$ cat src/rtl/ika_timinggen_param.sv
// IKA timing generator: phiM cen -> phi1 divider, MRST sync, slot counter, SH1/SH2, programmable slot decoders.
// Define IKA_TIMINGGEN_SYNC_EN to add i_SYNC_n, which reloads the slot counter to 0.
module ika_timinggen_param #(
  parameter int SLOT_W   = 5,
  parameter int PHI_DIV  = 2,
  parameter int RST_SYNC = 2,
  parameter int SH_DLY   = 5,
  parameter int NUM_DEC  = 4
) (
  input  logic                      i_EMUCLK,
  input  logic                      i_IC_n,
  input  logic                      i_phiM_PCEN_n,
  output logic                      o_MRST_n,
  output logic                      o_phi1,
  output logic                      o_phi1_PCEN_n,
  output logic                      o_phi1_NCEN_n,
  input  logic [NUM_DEC*SLOT_W-1:0] i_DEC_SLOT,
  input  logic [NUM_DEC*SLOT_W-1:0] i_DEC_MASK,
  output logic [NUM_DEC-1:0]        o_DEC,
  output logic [SLOT_W-1:0]         o_SLOT,
  output logic                      o_FRAME,
`ifdef IKA_TIMINGGEN_SYNC_EN
  input  logic                      i_SYNC_n,
`endif
  output logic                      o_SH1,
  output logic                      o_SH2
);

  localparam int HALF  = PHI_DIV / 2;
  localparam int DIV_W = (HALF > 1) ? $clog2(HALF) : 1;
  localparam logic [DIV_W-1:0] DIV_LAST = DIV_W'(HALF - 1);

  logic [DIV_W-1:0]    r_div;
  logic                r_phi1;
  logic [RST_SYNC-1:0] r_sync;
  logic                r_mrst_n;
  logic [SLOT_W-1:0]   r_slot;
  logic [NUM_DEC-1:0]  r_dec;
  logic                r_frame;
  logic [SH_DLY-1:0]   r_sh1;
  logic [SH_DLY-1:0]   r_sh2;

  logic                w_cen;
  logic                w_tog;
  logic                w_pcen;
  logic                w_ncen;
  logic [SLOT_W-1:0]   w_slot_nxt;
  logic [NUM_DEC-1:0]  w_dec_hit;
  logic                w_sh1_raw;
  logic                w_sh2_raw;

  // cen pulses are suppressed while i_IC_n is low
  assign w_cen  = ~i_phiM_PCEN_n;
  assign w_tog  = i_IC_n & w_cen & (r_div == DIV_LAST);
  assign w_pcen = w_tog & ~r_phi1;
  assign w_ncen = w_tog & r_phi1;

  always_ff @(posedge i_EMUCLK) begin
    if (!i_IC_n) begin
      r_div  <= '0;
      r_phi1 <= 1'b1;
      r_sync <= '0;
    end else if (w_cen) begin
      r_sync <= {r_sync[RST_SYNC-2:0], i_IC_n};
      if (r_div == DIV_LAST) begin
        r_div  <= '0;
        r_phi1 <= ~r_phi1;
      end else begin
        r_div  <= r_div + 1'b1;
      end
    end
  end

  // MRST has priority over the external frame sync
  always_comb begin
    w_slot_nxt = r_slot + 1'b1;
    if (!r_mrst_n)
      w_slot_nxt = '0;
`ifdef IKA_TIMINGGEN_SYNC_EN
    else if (!i_SYNC_n)
      w_slot_nxt = '0;
`endif
  end

  always_comb begin
    w_dec_hit = '0;
    for (int k = 0; k < NUM_DEC; k++)
      w_dec_hit[k] = ((r_slot ^ i_DEC_SLOT[k*SLOT_W +: SLOT_W])
                     & ~i_DEC_MASK[k*SLOT_W +: SLOT_W]) == '0;
  end

  assign w_sh1_raw = r_slot[SLOT_W-1:SLOT_W-2] == 2'b11;
  assign w_sh2_raw = r_slot[SLOT_W-1:SLOT_W-2] == 2'b01;

  always_ff @(posedge i_EMUCLK) begin
    if (!i_IC_n) begin
      r_mrst_n <= 1'b0;
      r_slot   <= '0;
      r_dec    <= '0;
      r_frame  <= 1'b0;
      r_sh1    <= '0;
      r_sh2    <= '0;
    end else if (w_ncen) begin
      r_mrst_n <= r_sync[RST_SYNC-1];
      r_slot   <= w_slot_nxt;
      r_dec    <= w_dec_hit;
      r_frame  <= &r_slot;
      r_sh1    <= (r_sh1 << 1) | SH_DLY'(w_sh1_raw);
      r_sh2    <= (r_sh2 << 1) | SH_DLY'(w_sh2_raw);
    end
  end

  assign o_MRST_n      = r_mrst_n;
  assign o_phi1        = r_phi1;
  assign o_phi1_PCEN_n = ~w_pcen;
  assign o_phi1_NCEN_n = ~w_ncen;
  assign o_SLOT        = r_slot;
  assign o_DEC         = r_dec;
  assign o_FRAME       = r_frame;
  assign o_SH1         = r_sh1[SH_DLY-1] & r_mrst_n;
  assign o_SH2         = r_sh2[SH_DLY-1] & r_mrst_n;

endmodule

$ cat config.mk
export PLATFORM = ihp-sg13g2
export DESIGN_NAME = ika_timinggen_param
export DESIGN_NICKNAME = d
export VERILOG_FILES = /design/src/rtl/ika_timinggen_param.sv
export SDC_FILE = /design/constraint.sdc
export NUM_CORES = 1
export LEC_CHECK = 0
export ABC_AREA = 0
export BUFFER_PORTS_ARGS = -buffer_cell sg13g2_buf_2
export CAP_MARGIN = 15
export CORE_MARGIN = 20
export CORE_UTILIZATION = 54
export DETAILED_ROUTE_END_ITERATION = 8
export PLACE_DENSITY = 0.87
export SYNTH_ARGS = -nofsm -noshare
export SYNTH_HDL_FRONTEND = slang
export SYNTH_SLANG_ARGS = --single-unit
export TNS_END_PERCENT = 30
$ cat constraint.sdc
create_clock -name i_EMUCLK -period 2.05 [get_ports i_EMUCLK]
set_input_delay 0.205 -clock i_EMUCLK [delete_from_list [all_inputs] [get_ports i_EMUCLK]]
set_output_delay 0.205 -clock i_EMUCLK [all_outputs]
set_load 0.02 [all_outputs]
==> reports/qor.yml, run 1 <==
floorplan:
  die_h_um: 109
  coreArea_um2: 4410
  start_util: 0.587
  ios: 59
  num_rows: 17
  die_x_um: 109
  dieArea_um2: 11900
  tap_cells: 0
synth:
  ys_warn_count: 1
  ys_types: 23
  synth_top_area_share: 0.454
  ys_seq_area_frac: 0.454
  yosysTopAreaCell: "dfrbpq_1"
  synthTopCellsByArea: "dfrbpq_1 (45%), xnor2_1 (7.8%), nand2_1 (7.0%), a21oi_1 (5.6%), xor2_1 (4.5%)"
  yosysMostFrequentCell: "nand2_1"
  synth_flop_cell: "dfrbpq_1"
  synth_cells: 166
  syn_avg_cell_area_um2: 15.6
  syn-cell-area_um2: 2590
  synth_common_cells: "nand2_1 (25), dfrbpq_1 (24), a21oi_1 (16), xnor2_1 (14)"
  synth_seq_cells: 24
sta:
  finalSetupViolCount: 0
  period_share: 0.580
  skew_ns: 0.00630
  report.final.hold_viol_count: 0
  slew_violations: 0
  drv_fanout: 0
  rsz0062_at_grt: "no"
  fmax_ghz: 0.841
  hold_ws_ns: 0.182
  worst_pin_slew_ns: 0.341
  setup_tns_ns: 0
  fin_crit_ns: 1.19
  relSlewSlack: 0.864
power_and_ir_drop:
  combPwrFrac: 0.101
  internal-power_mw: 0.726
  p_clk_frac: 0.162
  fin_total_pwr_mw: 0.867
  ir_drop_v: 0.00400
  seq_power_share: 0.737
  p_leak_nw: 84.9
  switching_share: 0.162
  power_density_nw_per_um2: 269
  switchingPower_mw: 0.141
setup_path:
  ff2ff_path_depth: 3
  critPathMaxFanout: 7
  rr_startpoint: "o_phi1"
  r2r_slack_ns: 1.02
  cp-endpoint: "o_phi1_NCEN_n"
  crit_start: "o_phi1"
  cp-end-kind: "output pin"
  critPathArrivalTime_ns: 0.98
  start_kind: "register"
  crit_type: "register to output pin"
  required_ns: 1.85
  r2r-end: "o_DEC[1]"
run_status:
  outcome: "complete, no violations"
routing:
  metal2_length_um: 3060
  wl_metal3_um: 2250
  vias_per_cell: 4.99
  metal4_length_um: 86
  drc: 0
  vias: 1247
  drtIter0Drc: 79
  ant_nets: 0
  post_drt_wl_per_cell_um: 21.6
  first_pass_iters: 4
  totalWireLength_um: 5390
clock_network:
  max-clock-path-buffers: 2
  clk_pin_slew_ns: 0.07
  cts_setup_buffers: 0
  ctsRootBufferMaster: "buf_2"
  cts-htree-levels: 2
  postCtsHoldBufs: 0
  numCtsBuffers: 5
  cts_resized: 0
  cts_tree: "done"
  clock_sinks: 24
  clock_latency_ns: 0.20
global_routing:
  grt_antenna_before_repair: 0
  grt_pass1_vias: 1285
  grt_max_degree: 9
  grt-ovfl-total: 0
  grt_pass1_wl_um: 8590
  grt_use_total: 0.0661
final_layout:
  layout.nets: 295
  antenna_cells: 0
  syn2layout_area_growth_pct: 24.3
  multi_input_area_um2: 1170
  stdcell_area_um2: 3220
  utilization: 0.730
  drive_gt1_frac: 0.264
  fillers: 239
  seqCellArea_um2: 1180
placement:
  portBuffers: 58
  place_area_um2: 3180
  place_hpwl_um: 4570
  gp_congestion: 0.611
job:
  maxCapViolations: 0
hold_path:
  holdCritPathClass: "input port to register"
[cells by family after synthesis]
group | synth area share
AND/OR/NAND/NOR | 0.209
AO/OA/AOI/OAI | 0.119
flip-flops | 0.454
buffers and inverters | 0.0924
XOR/XNOR | 0.123
other | 0.00280
[state kept, by name (all words and copies together) (netlist names)]
signal and count:
o_SLOT 5, r_sh1 5, r_sh2 5, o_DEC 4, r_sync 2, o_FRAME 1
o_MRST_n 1, o_phi1 1
[worst min-delay path by stage]
stage,slack (ns),depth (start not counted),start,end
global route,0.16,2,i_phiM_PCEN_n,r_sync[0]
floorplan,0.27,2,r_sync[0],r_sync[0]
finish,0.18,2,i_phiM_PCEN_n,r_sync[0]
global placement,0.28,2,r_sh2[3],r_sh2[4]
CTS,0.17,2,i_phiM_PCEN_n,r_sync[0]
detailed placement,0.28,2,r_sh2[3],r_sh2[4]
[worst max-delay path: stages (launching register included)]
cell and delay, ns:
dfrbpq_1 0.26, nand3b_1 0.33, buf_2 0.19
[power by group through the flow]
stage	clock (mW)	combinational [mW]	sequential (mW)
after floorplan	0	0.0453	0.653
after global placement	0	0.0843	0.652
after detailed placement	0	0.0868	0.652
after CTS	0.146	0.0871	0.639
after global routing	0.162	0.0973	0.638
final	0.140	0.0875	0.640
[cell usage in the layout (no fill, tap or decap)]
master / instances
inv_1: 12
nor3_2: 1
nand3_1: 6
buf_2: 63
and2_1: 4
nand3b_1: 1
nor3_1: 3
xnor2_1: 14
nand2b_2: 1
nor2b_1: 3
dfrbpq_1: 24
nor2_2: 1
a22oi_1: 5
or3_1: 5
buf_1: 9
a21oi_1: 16
xor2_1: 8
tiehi: 24
o21ai_1: 12
nand2_1: 25
nand2b_1: 1
nor2_1: 12
[through the flow]
stage	setup slack [ns]	instances
floorplan	1.21	189
global placement	0.976	245
detailed placement	0.959	245
CTS	0.855	250
global route	0.776	250
finish	0.861	250
[metal layers]
| metal | global-route usage | up-vias | part of all wire |
|---|---|---|---|
| Metal1 | - | 696 | - |
| Metal2 | 0.178 | 538 | 0.57 |
| Metal3 | 0.0967 | 13 | 0.42 |
| Metal4 | 0 | 0 | 0.016 |
| Metal5 | 0 | - | 0 |
[cell type report]
| class | instances | area share |
|---|---|---|
| inverter | 12 | 0.0203 |
| tie | 24 | 0.0541 |
| multi-input combinational | 118 | 0.363 |
| sequential | 24 | 0.365 |
| timing repair buffer | 67 | 0.184 |
| clock buffer | 5 | 0.0141 |
Power figures use the tool's default switching activity.
==> run 2: changes to the inputs <==
Settings changed: CORE_UTILIZATION 54 to 50, PLACE_DENSITY 0.87 to 0.82.
Clock period 2.05 ns to 1.2 ns, I/O delays scaled along.
==> run 2 against run 1 <==
Worst setup slack worse by 0.61 ns. Register-to-register slack worse by 0.71 ns. Critical path depth is 1 higher. Routed wire length is 1.2% higher. First-iteration DRC count is 59% lower. Largest power group unchanged. Highest routed layer unchanged.
==> reports/qor.yml, run 2 (synthesis gave the netlist of run 1 again) <==
setup_path:
  critPathMaxFanout: 7
  crit_family: "buffers and inverters"
  ff2ff_path_depth: 4
  critPathArrivalTime_ns: 0.83
  r2r-end: "o_SLOT[4]"
  cp-end-kind: "output pin"
  required_ns: 1.08
  cp_cell_sequence: "nand3b_1 > buf_1 > buf_2"
  crit_buf_inv: 2
  start_kind: "register"
  rr_startpoint: "o_SLOT[1]"
  r2r_slack_ns: 0.31
  crit_type: "register to output pin"
  cp_slowest_cell: "dfrbpq_1"
  slowest_delay_ns: 0.25
global_routing:
  grt_pass1_wl_um: 8730
  grt-ovfl-total: 0
  grt_pass1_vias: 1298
  grt_max_degree: 9
  grt_use_total: 0.0650
  grt_antenna_before_repair: 0
power_and_ir_drop:
  p_leak_nw: 111
  fin_total_pwr_mw: 1.58
  ir_drop_v: 0.00326
  power_density_nw_per_um2: 482
sta:
  hold_ws_ns: 0.122
  worst_pin_slew_ns: 0.227
  slew_violations: 0
  drv_fanout: 0
  setup_tns_ns: 0
  relSlewSlack: 0.910
  fmax_ghz: 1.05
  fin_crit_ns: 0.949
  period_share: 0.791
  layout_setup_ws_ns: 0.251
  finalSetupViolCount: 0
  rsz0062_at_grt: "no"
  report.final.hold_viol_count: 0
  skew_ns: 0.00118
routing:
  drtIter0Drc: 32
  metal2_length_um: 3190
  post_drt_wl_per_cell_um: 21.6
  vias: 1225
  vias_per_cell: 4.86
  drc: 0
  ant_nets: 0
  wl_metal3_um: 2120
  totalWireLength_um: 5450
  metal4_length_um: 142
  first_pass_iters: 4
clock_network:
  cts-htree-levels: 2
  cts_resized: 0
  clock_latency_ns: 0.19
  clock_sinks: 24
  numCtsBuffers: 5
  postCtsHoldBufs: 0
  max-clock-path-buffers: 2
  cts_setup_buffers: 0
  cts_tree: "done"
  ctsRootBufferMaster: "buf_4"
  clk_pin_slew_ns: 0.04
placement:
  place_hpwl_um: 4630
  dp_cells: 247
  dp_worst_setup_slack_ns: 0.309
  gp_congestion: 0.543
  place_area_um2: 3200
  portBuffers: 58
final_layout:
  syn2layout_area_growth_pct: 26.2
  final_cells: 252
  drive_gt1_frac: 0.266
  final_common_cell: "buf_2"
  stdcell_area_um2: 3270
  mostFrequentLayoutCells: "buf_2 (58), nand2_1 (25), dfrbpq_1 (24), tiehi (24), a21oi_1 (16)"
  utilization: 0.672
  antenna_cells: 0
  seqCellArea_um2: 1180
  fillers: 270
  layout.nets: 297
  multi_input_area_um2: 1170
floorplan:
  die_h_um: 112
  num_rows: 18
  ios: 59
  tap_cells: 0
  start_util: 0.532
  dieArea_um2: 12500
  coreArea_um2: 4870
  die_x_um: 112
hold_path:
  whs_endpoint: "r_sync[0]"
  hold_depth: 2
  min_from: "i_phiM_PCEN_n"
  holdCritPathClass: "input port to register"
job:
  maxCapViolations: 0
run_status:
  outcome: "complete, no violations"
run 2: where the power goes:
part | switching (mW) | internal (mW)
Combinational | 0.0796 | 0.0744
Clock | 0.169 | 0.154
Sequential | 0.00683 | 1.09
Total | 0.256 | 1.32
run 2: worst max-delay path by stage:
stage,slack [ns],cells past startpoint,endpoint,from
after floorplan,0.36,5,o_SLOT[4],o_SLOT[1]
after global placement,0.33,5,o_DEC[3],i_IC_n
after detailed placement,0.31,5,o_DEC[3],i_IC_n
after CTS,0.24,3,o_phi1_NCEN_n,o_phi1
after global routing,0.19,3,o_phi1_NCEN_n,o_phi1
final,0.25,3,o_phi1_NCEN_n,o_phi1
run 2: cell type report:
type,count,share of cell area
Clock buffer,5,0.0222
Sequential cell,24,0.360
Multi-Input combinational cell,118,0.357
Tie cell,24,0.0533
Inverter,12,0.0200
Timing Repair Buffer,69,0.188
run 2: per-layer routing:
metal | track usage | share of wire
Metal2 | 0.180 | 0.59
Metal3 | 0.0924 | 0.39
Metal4 | 0 | 0.026
Metal5 | 0 | 0
==> run 3: changes to the inputs <==
Settings changed: CORE_UTILIZATION 50 to 46, PLACE_DENSITY 0.82 to 0.79.
Clock period 1.2 ns to 0.8 ns, I/O delays scaled along.
==> run 3 against run 2 <==
The flow now finishes with violations (negative setup slack). Core utilization decreased by 1.7 points. Via count rose by 7.4%. Non-clock buffer count rose by 15. Cell count is 7.1% higher. Critical path depth increased by 3. Sequential share of layout area down 2.2 points. Hold slack got worse by 0.067 ns. Register-to-register slack lost 0.35 ns. Clock power increased by 64%. Global-route usage is 0.73 points lower. Clock skew grew 0.0029 ns. Critical path type is now register to register. Critical endpoint is now o_SLOT[2].
==> reports/qor.yml, run 3 (synthesis gave the netlist of run 1 again) <==
run_status:
  outcome: "finished, violations left"
  violations: "negative setup slack"
routing:
  metal4_length_um: 91
  post_drt_wl_per_cell_um: 21.2
  vias_per_cell: 4.87
  ant_nets: 0
  wl_metal3_um: 2290
  vias: 1316
  totalWireLength_um: 5710
  drtIter0Drc: 73
  first_pass_iters: 4
  metal2_length_um: 3330
  drc: 0
sta:
  report.final.hold_viol_count: 0
  relSlewSlack: 0.939
  period_share: 1.05
  fmax_ghz: 1.19
  worst_pin_slew_ns: 0.153
  slew_violations: 0
  fin_crit_ns: 0.843
  setup_tns_ns: -0.0659
  finalSetupViolCount: 4
  skew_ns: 0.00406
  drv_fanout: 0
  layout_setup_ws_ns: -0.0425
  rsz0062_at_grt: "yes"
floorplan:
  start_util: 0.482
  ios: 59
  num_rows: 19
  die_h_um: 115
  die_x_um: 115
  dieArea_um2: 13200
  tap_cells: 0
  coreArea_um2: 5380
global_routing:
  grt-ovfl-total: 0
  grt_max_degree: 9
  grt_antenna_before_repair: 0
  grt_pass1_wl_um: 8210
  grt_pass1_vias: 1334
  grt_use_total: 0.0578
power_and_ir_drop:
  internal-power_mw: 2.05
  seq_power_share: 0.675
  p_clk_frac: 0.216
  power_density_nw_per_um2: 694
  combPwrFrac: 0.109
  ir_drop_v: 0.00771
  p_leak_nw: 134
  switchingPower_mw: 0.393
  switching_share: 0.161
setup_path:
  cp_slowest_cell: "dfrbpq_2"
  required_ns: 0.86
  critPathMaxFanout: 7
  cp_cell_sequence: "buf_1 > nand2b_2 > buf_8 > nor3_1 > o21ai_1 > a21oi_1"
  start_kind: "register"
  cp-end-kind: "register"
  crit_start: "o_phi1"
  slowest_delay_ns: 0.21
  rr_startpoint: "o_phi1"
  critPathArrivalTime_ns: 0.90
  crit_type: "register to register"
clock_network:
  postCtsHoldBufs: 0
  clock_latency_ns: 0.19
  cts-htree-levels: 2
  clock_sinks: 24
  ctsRootBufferMaster: "buf_4"
  cts_tree: "done"
  clk_pin_slew_ns: 0.05
  max-clock-path-buffers: 2
  numCtsBuffers: 5
final_layout:
  fillers: 290
  layout.nets: 312
  mostFrequentLayoutCells: "buf_2 (65), nand2_1 (25), tiehi (24), dfrbpq_1 (17)"
  syn2layout_area_growth_pct: 35.9
  drive_gt1_frac: 0.326
  antenna_cells: 0
  final_cells: 270
  final_common_cell: "buf_2"
placement:
  portBuffers: 58
  dp_cells: 256
  gp_congestion: 0.487
  place_hpwl_um: 4530
hold_path:
  holdCritPathClass: "input port to register"
  min_from: "i_IC_n"
job:
  maxCapViolations: 0
[run 3: repair_timing]
action	CTS	global route
gates resized for setup	6	10
pin swaps	0	4
hold endpoints to repair	0	0
setup buffers	2	4
endpoints found under the setup margin	11	24
[run 3: per-stage QoR]
| stage | power [mW] | cell area [µm²] | util | worst slack, ns | hold slack [ns] |
|---|---|---|---|---|---|
| global placement | 1.90 | 3280 | 0.609 | -0.00784 | 0.242 |
| CTS | 2.44 | 3420 | 0.636 | -0.00284 | 0.0552 |
| global route | 2.52 | 3520 | 0.655 | -0.106 | 0.0578 |
| finish | 2.44 | 3520 | 0.655 | -0.0425 | 0.0549 |
| floorplan | 1.79 | 2770 | - | -0.00160 | 0.160 |
| detailed placement | 1.91 | 3280 | 0.609 | -0.0288 | 0.251 |
[run 3: power by group through the flow]
stage / logic (mW) / clock network (mW) / registers (mW)
after floorplan: 0.116 / 0 / 1.68
after global placement: 0.232 / 0 / 1.67
after detailed placement: 0.235 / 0 / 1.67
after CTS: 0.245 / 0.545 / 1.65
after global routing: 0.289 / 0.585 / 1.65
final: 0.265 / 0.529 / 1.65
[run 3: worst max-delay path: cells and delay by family (launching register included)]
kind / cells / cell delay [ns]
buffers and inverters: 2 / 0.17
and+or+nand+nor: 2 / 0.17
AOI/OAI and AO/OA: 2 / 0.16
DFF: 1 / 0.21
[run 3: path summary, 6_finish.rpt]
| check | to | slack (ns) | depth (start not counted) |
|---|---|---|---|
| hold reg to reg | r_sync[0] | 0.29 | 2 |
| setup reg to reg | o_SLOT[2] | -0.04 | 6 |
| hold / removal | o_phi1 | 0.05 | 2 |
| setup / recovery | o_SLOT[2] | -0.04 | 6 |
[run 3: routing by layer]
layer | global-route usage | part of all wire | vias to the layer above
Metal2 | 0.158 | 0.58 | 564
Metal4 | 0 | 0.016 | 0
Metal3 | 0.0829 | 0.40 | 17
Metal5 | 0 | 0 | -
Metal1 | - | - | 735
[run 3: final cells by class]
class / count / area (µm²) / area share
flip-flops and latches: 24 / 1190 / 0.337
repair buffers: 84 / 816 / 0.232
multi-input cells: 118 / 1180 / 0.336
clock buffers: 8 / 94.3 / 0.0268
inverters: 12 / 65.3 / 0.0185
tie cells: 24 / 174 / 0.0495
